`src/rtl/multi_pulse_gen.sv`:
```
// multi_pulse_gen: multi-channel periodic pulse generator.
// One shared period counter drives N_CH active-low trigger lines; channel i
// pulses WIDTH_T cycles long at offset i*PHASE_T inside every period.
// Supports continuous run, graceful stop at period end and a channel mask that
// is sampled only at period start.
// Optional feature macro: PULSE_BURST_EN (counted burst mode with start/done).
module multi_pulse_gen #(
    parameter int unsigned CLK_MHZ   = 24,
    parameter int unsigned N_CH      = 4,
    parameter int unsigned PERIOD_US = 25_000,
    parameter int unsigned WIDTH_US  = 50,
    parameter int unsigned PHASE_US  = 1_000
) (
    input  logic            sys_clk,
    input  logic            sys_rst,
    input  logic            run_en,
    input  logic            start,
    input  logic [7:0]      burst_len,
    input  logic [N_CH-1:0] ch_disable,
    output logic [N_CH-1:0] pulse_out,
    output logic            busy,
    output logic            period_tick,
    output logic            done
);

    localparam int unsigned PERIOD_T = CLK_MHZ * PERIOD_US;
    localparam int unsigned WIDTH_T  = CLK_MHZ * WIDTH_US;
    localparam int unsigned PHASE_T  = CLK_MHZ * PHASE_US;
    localparam int unsigned LAST_END = (N_CH - 1) * PHASE_T + WIDTH_T;
    localparam int unsigned CNT_W    = (PERIOD_T > 1) ? $clog2(PERIOD_T) : 1;

    localparam logic [CNT_W-1:0] CNT_LAST = CNT_W'(PERIOD_T - 1);

    // Reject configurations where a pulse would be empty or spill past the period.
    if (N_CH < 1 || N_CH > 16) begin : g_bad_nch
        $error("multi_pulse_gen: N_CH must be in 1..16");
    end
    if (WIDTH_T < 1 || LAST_END > PERIOD_T) begin : g_bad_timing
        $error("multi_pulse_gen: need WIDTH_T >= 1 and last channel window inside period");
    end

    typedef enum logic [1:0] {
        IDLE,
        RUN,
        STOP
`ifdef PULSE_BURST_EN
        , BURST
`endif
    } state_t;

    state_t            state_q, state_d;
    logic [CNT_W-1:0]  cnt_q, cnt_d;
    logic [N_CH-1:0]   mask_q, mask_d;
    // One-cycle delayed copy of the counter, so the mask latched at cnt==0
    // is already valid when the first pulse of the period is decided.
    logic              run_p_q, run_p_d;
    logic [CNT_W-1:0]  cnt_p_q, cnt_p_d;
    logic [N_CH-1:0]   pulse_out_q, pulse_out_d;
    logic              tick_q, tick_d;
    logic [N_CH-1:0]   in_win;
    logic              running;
    logic              wrap;

`ifdef PULSE_BURST_EN
    logic [7:0]        rem_q, rem_d;
    logic              done_q, done_d;
`else
    logic              unused_burst_in;
    assign unused_burst_in = start ^ (^burst_len);
`endif

    assign running = (state_q != IDLE);
    assign wrap    = (cnt_q == CNT_LAST);

    // Per-channel window decode on the delayed counter value.
    for (genvar i = 0; i < N_CH; i++) begin : g_win
        localparam int unsigned LO = i * PHASE_T;
        localparam int unsigned HI = LO + WIDTH_T;
        if (LO == 0) begin : g_first
            assign in_win[i] = ({1'b0, cnt_p_q} < (CNT_W+1)'(HI));
        end else begin : g_rest
            assign in_win[i] = ({1'b0, cnt_p_q} >= (CNT_W+1)'(LO)) &&
                               ({1'b0, cnt_p_q} <  (CNT_W+1)'(HI));
        end
    end

    // Next-state, period counter, mask latch and burst bookkeeping.
    always_comb begin
        // NOTE: every signal gets a default first so no path leaves it unassigned (no latch).
        state_d = state_q;
        cnt_d   = cnt_q;
        mask_d  = mask_q;
`ifdef PULSE_BURST_EN
        rem_d   = rem_q;
        done_d  = 1'b0;
`endif
        if (running) begin
            cnt_d = wrap ? '0 : cnt_q + 1'b1;
            if (cnt_q == '0) begin
                mask_d = ch_disable;
            end
        end

        unique case (state_q)
            IDLE: begin
                cnt_d = '0;
                if (run_en) begin
                    state_d = RUN;
                end
`ifdef PULSE_BURST_EN
                else if (start && burst_len != 8'd0) begin
                    state_d = BURST;
                    rem_d   = burst_len;
                end
`endif
            end
            RUN: begin
                if (!run_en) state_d = STOP;
            end
            STOP: begin
                if (run_en)    state_d = RUN;
                else if (wrap) state_d = IDLE;
            end
`ifdef PULSE_BURST_EN
            BURST: begin
                if (wrap) begin
                    if (rem_q == 8'd1) begin
                        state_d = IDLE;
                        done_d  = 1'b1;
                    end else begin
                        rem_d = rem_q - 8'd1;
                    end
                end
            end
`endif
            default: state_d = IDLE;
        endcase
    end

    // Output stage: pulses and period tick derived from the delayed counter.
    always_comb begin
        run_p_d = running;
        cnt_p_d = cnt_q;
        tick_d  = run_p_q && (cnt_p_q == '0);
        pulse_out_d = ~({N_CH{run_p_q}} & ~mask_q & in_win);
    end

    // State and pipeline registers with synchronous reset.
    always_ff @(posedge sys_clk) begin
        if (sys_rst) begin
            state_q     <= IDLE;
            cnt_q       <= '0;
            mask_q      <= '0;
            run_p_q     <= 1'b0;
            cnt_p_q     <= '0;
            pulse_out_q <= '1;
            tick_q      <= 1'b0;
        end else begin
            // NOTE: non-blocking so every flop samples the pre-edge values together.
            state_q     <= state_d;
            cnt_q       <= cnt_d;
            mask_q      <= mask_d;
            run_p_q     <= run_p_d;
            cnt_p_q     <= cnt_p_d;
            pulse_out_q <= pulse_out_d;
            tick_q      <= tick_d;
        end
    end

`ifdef PULSE_BURST_EN
    // Burst remaining-period counter and completion strobe.
    always_ff @(posedge sys_clk) begin
        if (sys_rst) begin
            rem_q  <= '0;
            done_q <= 1'b0;
        end else begin
            rem_q  <= rem_d;
            done_q <= done_d;
        end
    end
    assign done = done_q;
`else
    assign done = 1'b0;
`endif

    assign pulse_out   = pulse_out_q;
    assign period_tick = tick_q;
    assign busy        = running;

endmodule

```
`config.mk`:
```
export PLATFORM = ihp-sg13g2
export DESIGN_NAME = multi_pulse_gen
export DESIGN_NICKNAME = d
export VERILOG_FILES = /design/src/rtl/multi_pulse_gen.sv
export SDC_FILE = /design/constraint.sdc
export NUM_CORES = 1
export LEC_CHECK = 0
export BUFFER_PORTS_ARGS = -buffer_cell sg13g2_buf_2
export CORE_ASPECT_RATIO = 0.7
export CORE_MARGIN = 22
export CORE_UTILIZATION = 25
export DETAILED_ROUTE_END_ITERATION = 8
export MAX_ROUTING_LAYER = Metal4
export SLEW_MARGIN = 20
export SYNTH_ARGS = -nofsm -noshare
export SYNTH_HDL_FRONTEND = slang
export SYNTH_SLANG_ARGS = --single-unit
```
`constraint.sdc`:
```
create_clock -name sys_clk -period 2.74 [get_ports sys_clk]
set_clock_uncertainty 0.1 [all_clocks]
set_input_delay 0.137 -clock sys_clk [delete_from_list [all_inputs] [get_ports sys_clk]]
set_output_delay 0.137 -clock sys_clk [all_outputs]
set_load 0.005 [all_outputs]
```
* Yosys cells after proc, flatten, opt, wreduce, memory -nomap -nowiden *
Index checks and enable logic that the tools add are counted.

cells by class
  bitwise operators = 4
  add/sub/neg operators = 1
  reductions and logical operators = 11
  mux-type cells = 6
  equality and inequality tests = 6
  order comparisons = 7

operators with widths
  kind                     number
  $logic_not A20 Y1        2
  $add A20 B1 Y20 const B  1
  $eq A20 B20 Y1 const B   1
  $ge A20 B15 Y1 const B   1
  $ge A20 B16 Y1 const B   1
  $ge A20 B17 Y1 const B   1
  $lt A20 B11 Y1 const B   1
  $lt A20 B15 Y1 const B   1
  $lt A20 B16 Y1 const B   1
  $lt A20 B17 Y1 const B   1
  $mux W20                 1
  $and A4 B4 Y4            2
  $mux W2                  4
  $not A4 Y4               2
  $pmux W2 S3              1
  $logic_and A1 B1 Y1      4
  $ne A2 B2 Y1 const B     2
  $ne A3 B3 Y1 const B     1
  $reduce_and A3 Y1        1
  $eq A2 B1 Y1 const B     1
  $eq A2 B2 Y1 const B     1
  $logic_not A2 Y1         1
  $reduce_and A2 Y1        1
  $reduce_bool A2 Y1       1
  $reduce_or A2 Y1         1

storage, ports and cells
  logic and storage cells = 42
  input bits = 16
  bits in registers = 52
  output and inout bits = 7

* Logic depth before layout (Yosys ltp) *
Gate-level depths: netlist of run 1.

  depth in word-level cells = 4
  gate-level depth with buffers = 7
  mapped depth without buffers = 5

* Worst setup path after synthesis of run 1 *
OpenSTA, ideal clock, no wires.

  kind = reg2reg
  from = reg cnt_q[1], in the netlist cnt_p_d[1]
  to = reg cnt_q[15], in the netlist cnt_p_d[15]
  required time = 2514 ps
  setup slack = 1518 ps
  setup time = 126 ps
  period minus slack after synthesis = 1222 ps
  cell stages (with the launch flop) = 7
  arrival time = 995 ps
  path buffers = 2
  cell sequence = dfrbpq_1 and4_1 buf_8 nand4_1 buf_4 or3_1 a21oi_1

on the way
  longest elaborated chain between the ends = 2
  elaborated cells between the ends (all ways) = 3
  those cells by class = 1 x add/sub; 1 x eq/ne; 1 x mux

RTL lines
  what                                                      line    text
  start: declaration                                        52      logic [CNT_W-1:0] cnt_q, cnt_d;
  start signal: assignment                                  161     cnt_q <= cnt_d;
  $add A20 B1 Y20 / $eq A20 B20 Y1 (equally long branches)  98, 73
  $mux W20 *                                                98      cnt_d = wrap ? '0 : cnt_q + 1'b1;

Mark *: on every way between the ends. The rest lies on a longest branch, timed or not.
A chain may end at the register's enable or synchronous reset.

* Worst setup path in the final report of run 1 *
  from = reg cnt_q[0], in the netlist cnt_p_d[0]
  to = reg cnt_q[13], in the netlist cnt_p_d[13]

Same word-level chain as after synthesis.

==> results by group, run 1 <==
Logic synthesis
  • Ys flop type: dfrbpq_1
  • Syn_area_per_cell: 18.3 µm²
  • Synth Instances: 240
  • Seq/Total Area, Yosys: 0.581
  • Cell Area, Synth: 4380 µm²
  • Yosys warnings: 1
  • Cell taking the most area after synthesis: dfrbpq_1
  • FF+latch count, synth: 52
  • Largest cells by area after synthesis: dfrbpq_1, nor2b_1, a21oi_1, o21ai_1, nand4_1
  • Library cells used by synthesis: 31
  • Post-synth top area share: 0.581

Power
  • VDD IR-drop max: 2.46 mV
  • Leakage: 785 nW
  • Sw frac: 0.142
  • Psw: 214 µW
  • Cell Pwr Density: 297 nW/µm²
  • Seq pwr share: 0.687
  • P_int: 1.29 mW
  • Comb pwr share: 0.024
  • Clk pwr share: 0.288

Timing
  • Worst-Margin Slew: 416 ps
  • Final setup TNS: 0 ps
  • Max Clock Freq: 0.597 GHz
  • Pins over their fanout limit: 0
  • Final setup viols: 0
  • Final Hold Violating Endpoints: 0
  • Final period util: 0.611
  • Min cycle time layout: 1670 ps
  • WHS: 13.7 ps
  • Rel. slew slack: 0.834
  • Fin. max-slew vios: 0
  • RSZ-0062 raised after global routing: no

Clock network
  • Clock insertion delay at the later pin of the skew report: 180 ps
  • Reg clk slew, reported paths: 30 ps
  • H-tree depth: 3
  • CTS tree: done
  • PostCTS Resize Cnt: 0
  • Sink Count: 52
  • Total CTS buffers: 9
  • Longest Clk Path Bufs: 2
  • Clock root buffer: buf_8

Drt
  • DRC errors left: 0
  • ANT nets after route: 0
  • Final wirelength: 6830 µm
  • 1st-pass router iterations: 4
  • Drt first-iter violations: 88
  • Via count: 1,825
  • Vias/cell: 5.81
  • WL/cell: 21.7 µm

Die
  • Die footprint: 31,300 µm²
  • Die height: 155 µm
  • Initial core utilization: 0.253
  • Rows: 29
  • N_taps: 0
  • Ports: 23
  • Core box area: 17,300 µm²
  • Die W: 202 µm

Setup path
  • Crit Path Class: reg -> reg
  • CP Max Fanout: 8
  • Startpoint Class: register
  • CP endpoint kind: register
  • Reg2Reg Depth: 5
  • Required @ worst endpoint: 2680 ps
  • R2R Path End: cnt_p_d[13]$_SDFFE_PP0P_
  • Worst reg2reg setup slack: 1070 ps
  • RR Startpoint: cnt_p_d[0]$_SDFFE_PP0P_
  • Arrival time worst endpoint: 1620 ps

GRT
  • Global-route Metal3 utilization: 0.0588
  • Metal4 GRT Util: 0
  • Most Used Layer, Global Route: Metal2
  • Congestion Overflow GR: 0
  • Initial antenna violation count: 0
  • Total track usage: 0.0441
  • Largest net degree at the start of global routing: 9
  • Metal2 Track Usage GR: 0.0688
  • Vias in the first global route: 1,896
  • First-pass GRT wire length: 11,400 µm

Worst hold path
  • Worst Hold Class: in -> reg
  • Hold Path Sink: state_q[0]$_SDFFE_PP0P_
  • Hold Path Origin: run_en
  • WHS Path Cells: 3

Place
  • Area post-placement: 4810 µm²
  • GP Congestion: 0.596
  • HPWL after DPL: 5290 µm
  • Number of port buffers: 12

Flow run
  • MaxCap Viol Count: 0

Cells and area
  • Fill count: 1,143
  • ANT cells: 0
  • Share of layout cells above drive strength 1: 0.0796
  • Area grow syn2layout: 15.4%
  • Post-layout nets: 328
  • Final Instance Area: 5060 µm²

Status
  • Status: completed
-- synth_stat cells (2+ instances only) --
| library cell | n |
|---|---|
| nand3_1 | 10 |
| nor4_1 | 11 |
| and4_1 | 3 |
| o21ai_1 | 16 |
| nor2_1 | 18 |
| inv_1 | 6 |
| nand4_1 | 13 |
| or3_2 | 3 |
| and3_1 | 2 |
| nor3_1 | 5 |
| or2_1 | 5 |
| dfrbpq_1 | 52 |
| and2_1 | 6 |
| nand2b_1 | 6 |
| a21oi_1 | 18 |
| buf_4 | 2 |
| or4_1 | 2 |
| nand2_1 | 12 |
| buf_1 | 6 |
| xor2_1 | 7 |
| xnor2_1 | 3 |
| nor2b_1 | 20 |
| or3_1 | 6 |
-- worst max path at each step --
stage                            start  slack (ps)                  endpoint  depth (start not counted)
2_1_floorplan  cnt_p_d[1]$_SDFFE_PP0P_        1520  cnt_p_d[15]$_SDFFE_PP0P_                          6
3_3_place_gp   cnt_p_d[0]$_SDFFE_PP0P_        1140  cnt_p_d[13]$_SDFFE_PP0P_                          5
3_5_place_dp   cnt_p_d[0]$_SDFFE_PP0P_        1090  cnt_p_d[13]$_SDFFE_PP0P_                          5
4_1_cts        cnt_p_d[0]$_SDFFE_PP0P_        1070  cnt_p_d[13]$_SDFFE_PP0P_                          5
5_1_grt        cnt_p_d[0]$_SDFFE_PP0P_         940  cnt_p_d[13]$_SDFFE_PP0P_                          5
6_report       cnt_p_d[0]$_SDFFE_PP0P_        1070  cnt_p_d[13]$_SDFFE_PP0P_                          5
-- layout make-up --
| cell class | count | area [µm²] | area share |
|---|---|---|---|
| clock buffers | 9 | 212 | 0.0420 |
| clock inverters | 4 | 21.8 | 0.00431 |
| inverters | 6 | 32.7 | 0.00646 |
| multi-input cells | 170 | 1680 | 0.333 |
| flip-flops and latches | 52 | 2550 | 0.504 |
| tie cells | 53 | 385 | 0.0761 |
| repair buffers | 20 | 176 | 0.0348 |
-- registers in the layout (all words and copies together), names as in the netlist --
signal and cells:
run_p_q 1, period_tick 1, cnt_p_q 20, state_q 2, pulse_out 4, mask_q 4, cnt_p_d 20
-- critical path, stage by stage, from the launching register on --
cell and delay, ps:
dfrbpq_1 260, and4_1 290, nand4_1 400, buf_1 230, or3_2 190, a21oi_1 80
-- through the flow --
step	utilization	setup WS [ps]	std cells	total power, mW
after floorplan	-	1520	291	1.07
after global placement	0.278	1140	300	1.08
after detailed placement	0.278	1090	300	1.08
after CTS	0.291	1070	313	1.52
after global routing	0.292	939	314	1.55
final	0.292	1070	314	1.50
-- power groups by stage --
stage / logic [mW] / clock network [mW] / registers, mW
2_1_floorplan: 0.0255 / 0 / 1.04
3_3_place_gp: 0.0348 / 0 / 1.04
3_5_place_dp: 0.0349 / 0 / 1.04
4_1_cts: 0.0351 / 0.449 / 1.03
5_1_grt: 0.0426 / 0.478 / 1.03
6_report: 0.0366 / 0.433 / 1.03
-- repair_timing --
item                                   in CTS  in global routing
setup buffers                               0                  0
endpoints found under the hold margin       0                  1
hold buffers                                0                  1
-- routing by layer --
layer	share of wire	wire length, µm
Metal5	0	0
Metal4	0.028	191
Metal3	0.50	3440
Metal2	0.47	3190
-- cells by family (layout without fill, tap and decap cells) --
group / Yosys count / after routing / share of synthesized area
multiplexers: 1 / 1 / 0.00414
buffers and inverters: 16 / 39 / 0.0315
XOR/XNOR: 10 / 10 / 0.0331
AO/OA/AOI/OAI: 35 / 35 / 0.0733
AND/OR/NAND/NOR: 124 / 124 / 0.273
other: 2 / 53 / 0.00331
flip-flops: 52 / 52 / 0.581
-- layout by cell type, fill, tap and decap left out --
cell type      count
nor2_1            18
and2_1             6
and4_1             3
a21o_1             1
and4_2             1
nand2b_1           6
and3_1             2
nand4_1           13
or4_1              2
o21ai_1           16
dfrbpq_1          52
nand3_1           10
xnor2_1            3
buf_1              7
nor2b_1           20
dlygate4sd3_1      1
or2_1              5
a21oi_1           18
nand2_1           12
tielo              1
nor4_1            11
nand3b_1           1
mux2_1             1
nor3_1             5
inv_1             10
tiehi             52
buf_2             12
xor2_1             7
buf_8              9
or3_2              3
or3_1              6
(Power assumes the default switching activity.)
==> run 2: changes to the inputs <==
==> constraint.sdc (replaced) <==
create_clock -name sys_clk -period 1.5 [get_ports sys_clk]
set_clock_uncertainty 0.1 [all_clocks]
set_input_delay 0.075 -clock sys_clk [delete_from_list [all_inputs] [get_ports sys_clk]]
set_output_delay 0.075 -clock sys_clk [all_outputs]
set_load 0.005 [all_outputs]
==> run 2 against run 1 <==
Register-to-register slack lost 920 ps. Sequential share of layout area down 1.6 points. Fmax grew 24%. Final cell count increased by 5.1%. Die area unchanged. Final area increased by 3.2%. Combinational power up 120%. Sequential power grew 83%. Core utilization rose by 0.94 points. Routed wire length grew 0.95%. Worst setup slack worse by 920 ps. Worst hold slack gained 170 ps.
==> results by group, run 2 (synthesized netlist as in run 1, its figures left out) <==
Drt
  • Vias/cell: 5.54 (was 5.81)
  • Final wirelength: 6890 µm (was 6830 µm)
  • DRC errors left: 0 (unchanged)
  • Via count: 1,827 (was 1,825)
  • ANT nets after route: 0 (unchanged)
  • 1st-pass router iterations: 4 (unchanged)
  • Drt first-iter violations: 55 (was 88)
  • WL/cell: 20.9 µm (was 21.7 µm)

Setup path
  • Startpoint Class: register (unchanged)
  • Worst reg2reg setup slack: 150 ps (was 1070 ps)
  • Crit path from: cnt_p_d[17]$_SDFFE_PP0P_ (was cnt_p_d[0]$_SDFFE_PP0P_)
  • Required @ worst endpoint: 1450 ps (was 2680 ps)
  • CP Max Fanout: 8 (unchanged)
  • Crit path max-delay cell type: nor4_1 (was nand4_1)
  • R2R Path End: cnt_p_d[9]$_SDFFE_PP0P_ (was cnt_p_d[13]$_SDFFE_PP0P_)
  • Max incr delay on CP: 270 ps (was 400 ps)
  • Arrival time worst endpoint: 1300 ps (was 1620 ps)
  • Reg2Reg Depth: 5 (unchanged)
  • RR Startpoint: cnt_p_d[17]$_SDFFE_PP0P_ (was cnt_p_d[0]$_SDFFE_PP0P_)
  • Crit Path Class: reg -> reg (unchanged)
  • Cell Chain, Critical Path: nor4_1, nand4_1, o21ai_1, buf_1, nor2_1 (was and4_1, nand4_1, buf_1, or3_2, a21oi_1)
  • CP endpoint kind: register (unchanged)

Clock network
  • Longest Clk Path Bufs: 2 (unchanged)
  • H-tree depth: 3 (unchanged)
  • CTS tree: done (unchanged)
  • PostCTS Resize Cnt: 0 (unchanged)
  • Post-CTS Setup Bufs: 0 (unchanged)
  • Total CTS buffers: 9 (unchanged)
  • Clock root buffer: buf_8 (unchanged)
  • Clock insertion delay at the later pin of the skew report: 180 ps (about the same)
  • Reg clk slew, reported paths: 30 ps (about the same)
  • Post-CTS Hold Buffers: 6 (was 0)
  • Sink Count: 52 (unchanged)

Power
  • VDD IR-drop max: 5.46 mV (was 2.46 mV)
  • Leakage: 773 nW (was 785 nW)
  • Overall power: 2.74 mW (was 1.50 mW)
  • Cell Pwr Density: 525 nW/µm² (was 297 nW/µm²)

Timing
  • Final setup viols: 0 (unchanged)
  • RSZ-0062 raised after global routing: no (unchanged)
  • Pins over their fanout limit: 0 (unchanged)
  • Final period util: 0.900 (was 0.611)
  • Min cycle time layout: 1350 ps (was 1670 ps)
  • Final Hold Violating Endpoints: 0 (unchanged)
  • Fin. max-slew vios: 0 (unchanged)
  • Final setup TNS: 0 ps (unchanged)
  • Worst-Margin Slew: 324 ps (was 416 ps)
  • Max Clock Freq: 0.741 GHz (was 0.597 GHz)
  • Rel. slew slack: 0.871 (was 0.834)
  • Final worst slack: 150 ps (was 1070 ps)

Die
  • Die footprint: 31,300 µm² (unchanged)
  • Rows: 29 (unchanged)
  • Core box area: 17,300 µm² (unchanged)
  • N_taps: 0 (unchanged)
  • Die height: 155 µm (unchanged)
  • Die W: 202 µm (unchanged)
  • Ports: 23 (unchanged)
  • Initial core utilization: 0.253 (unchanged)

Flow run
  • MaxCap Viol Count: 0 (unchanged)

Place
  • Place WS: 153 ps (was 1090 ps)
  • Number of port buffers: 12 (unchanged)
  • HPWL after DPL: 5350 µm (was 5290 µm)
  • Dpl cells: 311 (was 300)
  • Area post-placement: 4890 µm² (was 4810 µm²)
  • GP Congestion: 0.594 (was 0.596)

GRT
  • First-pass GRT wire length: 11,200 µm (was 11,400 µm)
  • Congestion Overflow GR: 0 (unchanged)
  • Largest net degree at the start of global routing: 9 (unchanged)
  • Vias in the first global route: 1,920 (was 1,896)
  • Total track usage: 0.0437 (was 0.0441)
  • Initial antenna violation count: 0 (unchanged)

Cells and area
  • Fill count: 1,151 (was 1,143)
  • Final Instance Area: 5220 µm² (was 5060 µm²)
  • Final Instance Count excl. Fillers: 330 (was 314)
  • Multi-input combinational cell area: 1680 µm² (unchanged)
  • Area grow syn2layout: 19.1% (was 15.4%)
  • Share of layout cells above drive strength 1: 0.0788 (was 0.0796)
  • Post-layout nets: 344 (was 328)
  • Most frequent cells in the layout: dfrbpq_1, tiehi, nor2b_1 (unchanged)
  • ANT cells: 0 (unchanged)
  • Seq. cell area: 2550 µm² (unchanged)

Status
  • Status: completed (unchanged)

Worst hold path
  • Worst Hold Class: reg -> reg (was in -> reg)
  • Hold Path Sink: state_q[0]$_SDFFE_PP0P_ (unchanged)
  • Hold Path Origin: state_q[1]$_SDFFE_PP0P_ (was run_en)
  • WHS Path Cells: 1 (was 3)
[run 2: cell types whose count changed in the layout (fill, tap and decap cells not counted)]
cell	previous run	this run
buf_1	7	17
dlygate4sd3_1	1	6
buf_2	12	13
[run 2: cell type report]
type,count,area share
tie cells,53,0.0737
repair buffers,36,0.0650
multi-input cells,170,0.322
clock inverters,4,0.00417
inverters,6,0.00626
clock buffers,9,0.0407
flip-flops and latches,52,0.488
[run 2: worst max path at each step]
stage	endpoint	slack, ps	cells after the start
final	cnt_p_d[9]$_SDFFE_PP0P_	150	5
after global placement	cnt_p_d[9]$_SDFFE_PP0P_	170	5
after detailed placement	cnt_p_d[9]$_SDFFE_PP0P_	150	5
after floorplan	cnt_p_d[15]$_SDFFE_PP0P_	280	6
after CTS	cnt_p_d[9]$_SDFFE_PP0P_	150	5
after global routing	cnt_p_d[9]$_SDFFE_PP0P_	40	5
[run 2: critical path, delay by kind of cell (launching register included)]
family                 cells  cell delay (ps)
and+or+nand+nor            3              570
AOI/OAI and AO/OA          1              130
buffers and inverters      1              220
DFF                        1              200
[run 2: per-layer routing]
layer	global-route usage	wire length, µm	vias up
Metal4	0	149	0
Metal5	-	0	-
Metal2	0.0698	3420	773
Metal3	0.0569	3330	44
Metal1	-	-	1010
[run 2: power breakdown]
group	internal (mW)	switching, mW
sequential	1.88	0.00472
clock	0.449	0.328
combinational	0.0314	0.0477
total	2.36	0.381
[run 2: stage by stage]
stage | utilization | hold WS [ps]
global route | 0.302 | 203
finish | 0.302 | 188
global placement | 0.282 | 132
CTS | 0.302 | 192
detailed placement | 0.282 | 137
floorplan | - | 60.5
==> run 3: changes to the inputs <==
--- a/config.mk
+++ b/config.mk
@@ -6,11 +6,13 @@
 export NUM_CORES = 1
 export LEC_CHECK = 0
 export BUFFER_PORTS_ARGS = -buffer_cell sg13g2_buf_2
+export CAP_MARGIN = 20
 export CORE_ASPECT_RATIO = 0.7
 export CORE_MARGIN = 22
 export CORE_UTILIZATION = 25
 export DETAILED_ROUTE_END_ITERATION = 8
 export MAX_ROUTING_LAYER = Metal4
+export PLACE_DENSITY_LB_ADDON = 0.08
 export SLEW_MARGIN = 20
 export SYNTH_ARGS = -nofsm -noshare
 export SYNTH_HDL_FRONTEND = slang
==> run 3 against run 2 <==
Combinational power increased by 2%. Non-clock buffer count increased by 2. Routed wire length increased by 15%. Core utilization increased by 0.094 points. Fmax decreased by 0.41%. Sequential share of layout area decreased by 0.15 points. Count of clock-buffer cells in the layout unchanged. Worst hold slack improved by 17 ps. Via count increased by 1.8%. Die area unchanged. Clock power increased by 2%. Critical path type unchanged. Critical endpoint is now cnt_p_d[13]$_SDFFE_PP0P_. Largest cell class unchanged.
==> results by group, run 3 (synthesized netlist as in run 1, its figures left out) <==
Status
  • Status: completed (unchanged)

Cells and area
  • Share of layout cells above drive strength 1: 0.0813 (was 0.0788)
  • ANT cells: 0 (unchanged)
  • Final Instance Area: 5240 µm² (was 5220 µm²)
  • Post-layout nets: 346 (was 344)
  • Fill count: 1,193 (was 1,151)
  • Most frequent cells in the layout: dfrbpq_1, tiehi, nor2b_1 (unchanged)
  • Area grow syn2layout: 19.5% (was 19.1%)
  • Fin util: 0.302 (about the same)

Drt
  • WL/cell: 23.9 µm (was 20.9 µm)
  • Final wirelength: 7940 µm (was 6890 µm)
  • DRC errors left: 0 (unchanged)
  • ANT nets after route: 0 (unchanged)
  • Drt first-iter violations: 74 (was 55)
  • Via count: 1,860 (was 1,827)
  • Vias/cell: 5.60 (was 5.54)
  • 1st-pass router iterations: 4 (unchanged)

Power
  • VDD IR-drop max: 8.08 mV (was 5.46 mV)
  • Sw frac: 0.145 (was 0.139)
  • Cell Pwr Density: 527 nW/µm² (was 525 nW/µm²)
  • P_int: 2.36 mW (about the same)
  • Psw: 400 µW (was 381 µW)
  • Comb pwr share: 0.029 (about the same)
  • Clk pwr share: 0.289 (was 0.284)
  • Leakage: 764 nW (was 773 nW)
  • Seq pwr share: 0.682 (was 0.687)

Die
  • Die W: 202 µm (unchanged)
  • Die height: 155 µm (unchanged)
  • Initial core utilization: 0.253 (unchanged)
  • Rows: 29 (unchanged)
  • Core box area: 17,300 µm² (unchanged)
  • Ports: 23 (unchanged)
  • N_taps: 0 (unchanged)
  • Die footprint: 31,300 µm² (unchanged)

GRT
  • Largest net degree at the start of global routing: 9 (unchanged)
  • First-pass GRT wire length: 12,500 µm (was 11,200 µm)
  • Vias in the first global route: 2,053 (was 1,920)
  • Congestion Overflow GR: 0 (unchanged)
  • Total track usage: 0.0505 (was 0.0437)
  • Initial antenna violation count: 0 (unchanged)

Timing
  • Final setup TNS: 0 ps (unchanged)
  • Min cycle time layout: 1360 ps (was 1350 ps)
  • Pins over their fanout limit: 0 (unchanged)
  • Worst-Margin Slew: 264 ps (was 324 ps)
  • Final setup viols: 0 (unchanged)
  • Final Hold Violating Endpoints: 0 (unchanged)
  • Max Clock Freq: 0.738 GHz (was 0.741 GHz)
  • Fin. max-slew vios: 0 (unchanged)
  • RSZ-0062 raised after global routing: no (unchanged)
  • WHS: 206 ps (was 188 ps)
  • Rel. slew slack: 0.895 (was 0.871)
  • Final period util: 0.904 (was 0.900)
  • Final worst slack: 144 ps (was 150 ps)

Worst hold path
  • WHS Path Cells: 2 (was 1)
  • Hold Path Sink: mask_q[2]$_SDFFE_PP0P_ (was state_q[0]$_SDFFE_PP0P_)
  • Hold Path Origin: mask_q[2]$_SDFFE_PP0P_ (was state_q[1]$_SDFFE_PP0P_)
  • Worst Hold Class: reg -> reg (unchanged)

Clock network
  • CTS tree: done (unchanged)
  • PostCTS Resize Cnt: 0 (unchanged)
  • Reg clk slew, reported paths: 30 ps (about the same)
  • H-tree depth: 3 (unchanged)
  • Total CTS buffers: 9 (unchanged)
  • Clock root buffer: buf_8 (unchanged)
  • Longest Clk Path Bufs: 2 (unchanged)
  • Clock insertion delay at the later pin of the skew report: 180 ps (about the same)
  • Post-CTS Hold Buffers: 6 (unchanged)
  • Post-CTS Setup Bufs: 0 (unchanged)
  • Sink Count: 52 (unchanged)

Setup path
  • Cell Chain, Critical Path: and3_1, nand4_1, buf_1, buf_2, or3_2, a21oi_1 (was nor4_1, nand4_1, o21ai_1, buf_1, nor2_1)
  • R2R Path End: cnt_p_d[13]$_SDFFE_PP0P_ (was cnt_p_d[9]$_SDFFE_PP0P_)
  • Worst reg2reg setup slack: 140 ps (was 150 ps)
  • Arrival time worst endpoint: 1310 ps (was 1300 ps)
  • Startpoint Class: register (unchanged)
  • CP Max Fanout: 8 (unchanged)
  • Max incr delay on CP: 250 ps (was 270 ps)
  • Required @ worst endpoint: 1450 ps (about the same)
  • Reg2Reg Depth: 6 (was 5)
  • CP endpoint kind: register (unchanged)
  • Crit Path Class: reg -> reg (unchanged)
  • RR Startpoint: cnt_p_d[4]$_SDFFE_PP0P_ (was cnt_p_d[17]$_SDFFE_PP0P_)
  • Crit path max-delay cell type: dfrbpq_1 (was nor4_1)

Place
  • GP Congestion: 0.589 (was 0.594)
  • HPWL after DPL: 6150 µm (was 5350 µm)
  • Area post-placement: 4900 µm² (was 4890 µm²)
  • Place WS: 150 ps (was 153 ps)
  • Number of port buffers: 12 (unchanged)

Flow run
  • MaxCap Viol Count: 0 (unchanged)
## run 3: changes by cell type in the layout (fill, tap and decap cells not counted), sizes merged
cell / previous run / this run
buf: 39 / 41
## run 3: worst max-delay path by stage
stage	startpoint	end	slack, ps	cells after the start
global placement	cnt_p_d[4]$_SDFFE_PP0P_	cnt_p_d[13]$_SDFFE_PP0P_	150	6
global route	cnt_p_d[4]$_SDFFE_PP0P_	cnt_p_d[13]$_SDFFE_PP0P_	30	6
floorplan	cnt_p_d[1]$_SDFFE_PP0P_	cnt_p_d[15]$_SDFFE_PP0P_	280	6
CTS	cnt_p_d[4]$_SDFFE_PP0P_	cnt_p_d[13]$_SDFFE_PP0P_	130	6
finish	cnt_p_d[4]$_SDFFE_PP0P_	cnt_p_d[13]$_SDFFE_PP0P_	140	6
detailed placement	cnt_p_d[4]$_SDFFE_PP0P_	cnt_p_d[13]$_SDFFE_PP0P_	150	6
## run 3: power groups by stage
stage	Sequential [mW]	Clock, mW	Combinational, mW
3_3_place_gp	1.90	0	0.0709
4_1_cts	1.88	0.830	0.0803
2_1_floorplan	1.90	0	0.0466
6_report	1.88	0.797	0.0804
5_1_grt	1.88	0.881	0.0927
3_5_place_dp	1.90	0	0.0707
## run 3: through the flow
step,power (mW),std cells
2_1_floorplan,1.95,291
3_3_place_gp,1.97,313
3_5_place_dp,1.97,313
4_1_cts,2.79,332
5_1_grt,2.86,332
6_report,2.76,332
## run 3: cell type report
type,instances,area (µm²),area share
clock buffers,9,212,0.0405
clock inverters,4,21.8,0.00416
inverters,6,32.7,0.00624
multi-input cells,170,1680,0.321
flip-flops and latches,52,2550,0.486
tie cells,53,385,0.0735
repair buffers,38,356,0.0679
## run 3: critical path, delay by kind of cell (launching register included)
kind,cells,cell delay (ps)
AO/OA/AOI/OAI,1,70
flip-flops,1,250
buffers and inverters,2,310
AND/OR/NAND/NOR,3,500
## run 3: per-layer routing
layer,share of wire,up-vias,track usage,wire length (µm)
Metal3,0.52,13,0.0680,4090
Metal1,-,1010,-,-
Metal4,0.014,0,0,111
Metal2,0.47,837,0.0778,3740
Metal5,0,-,-,0
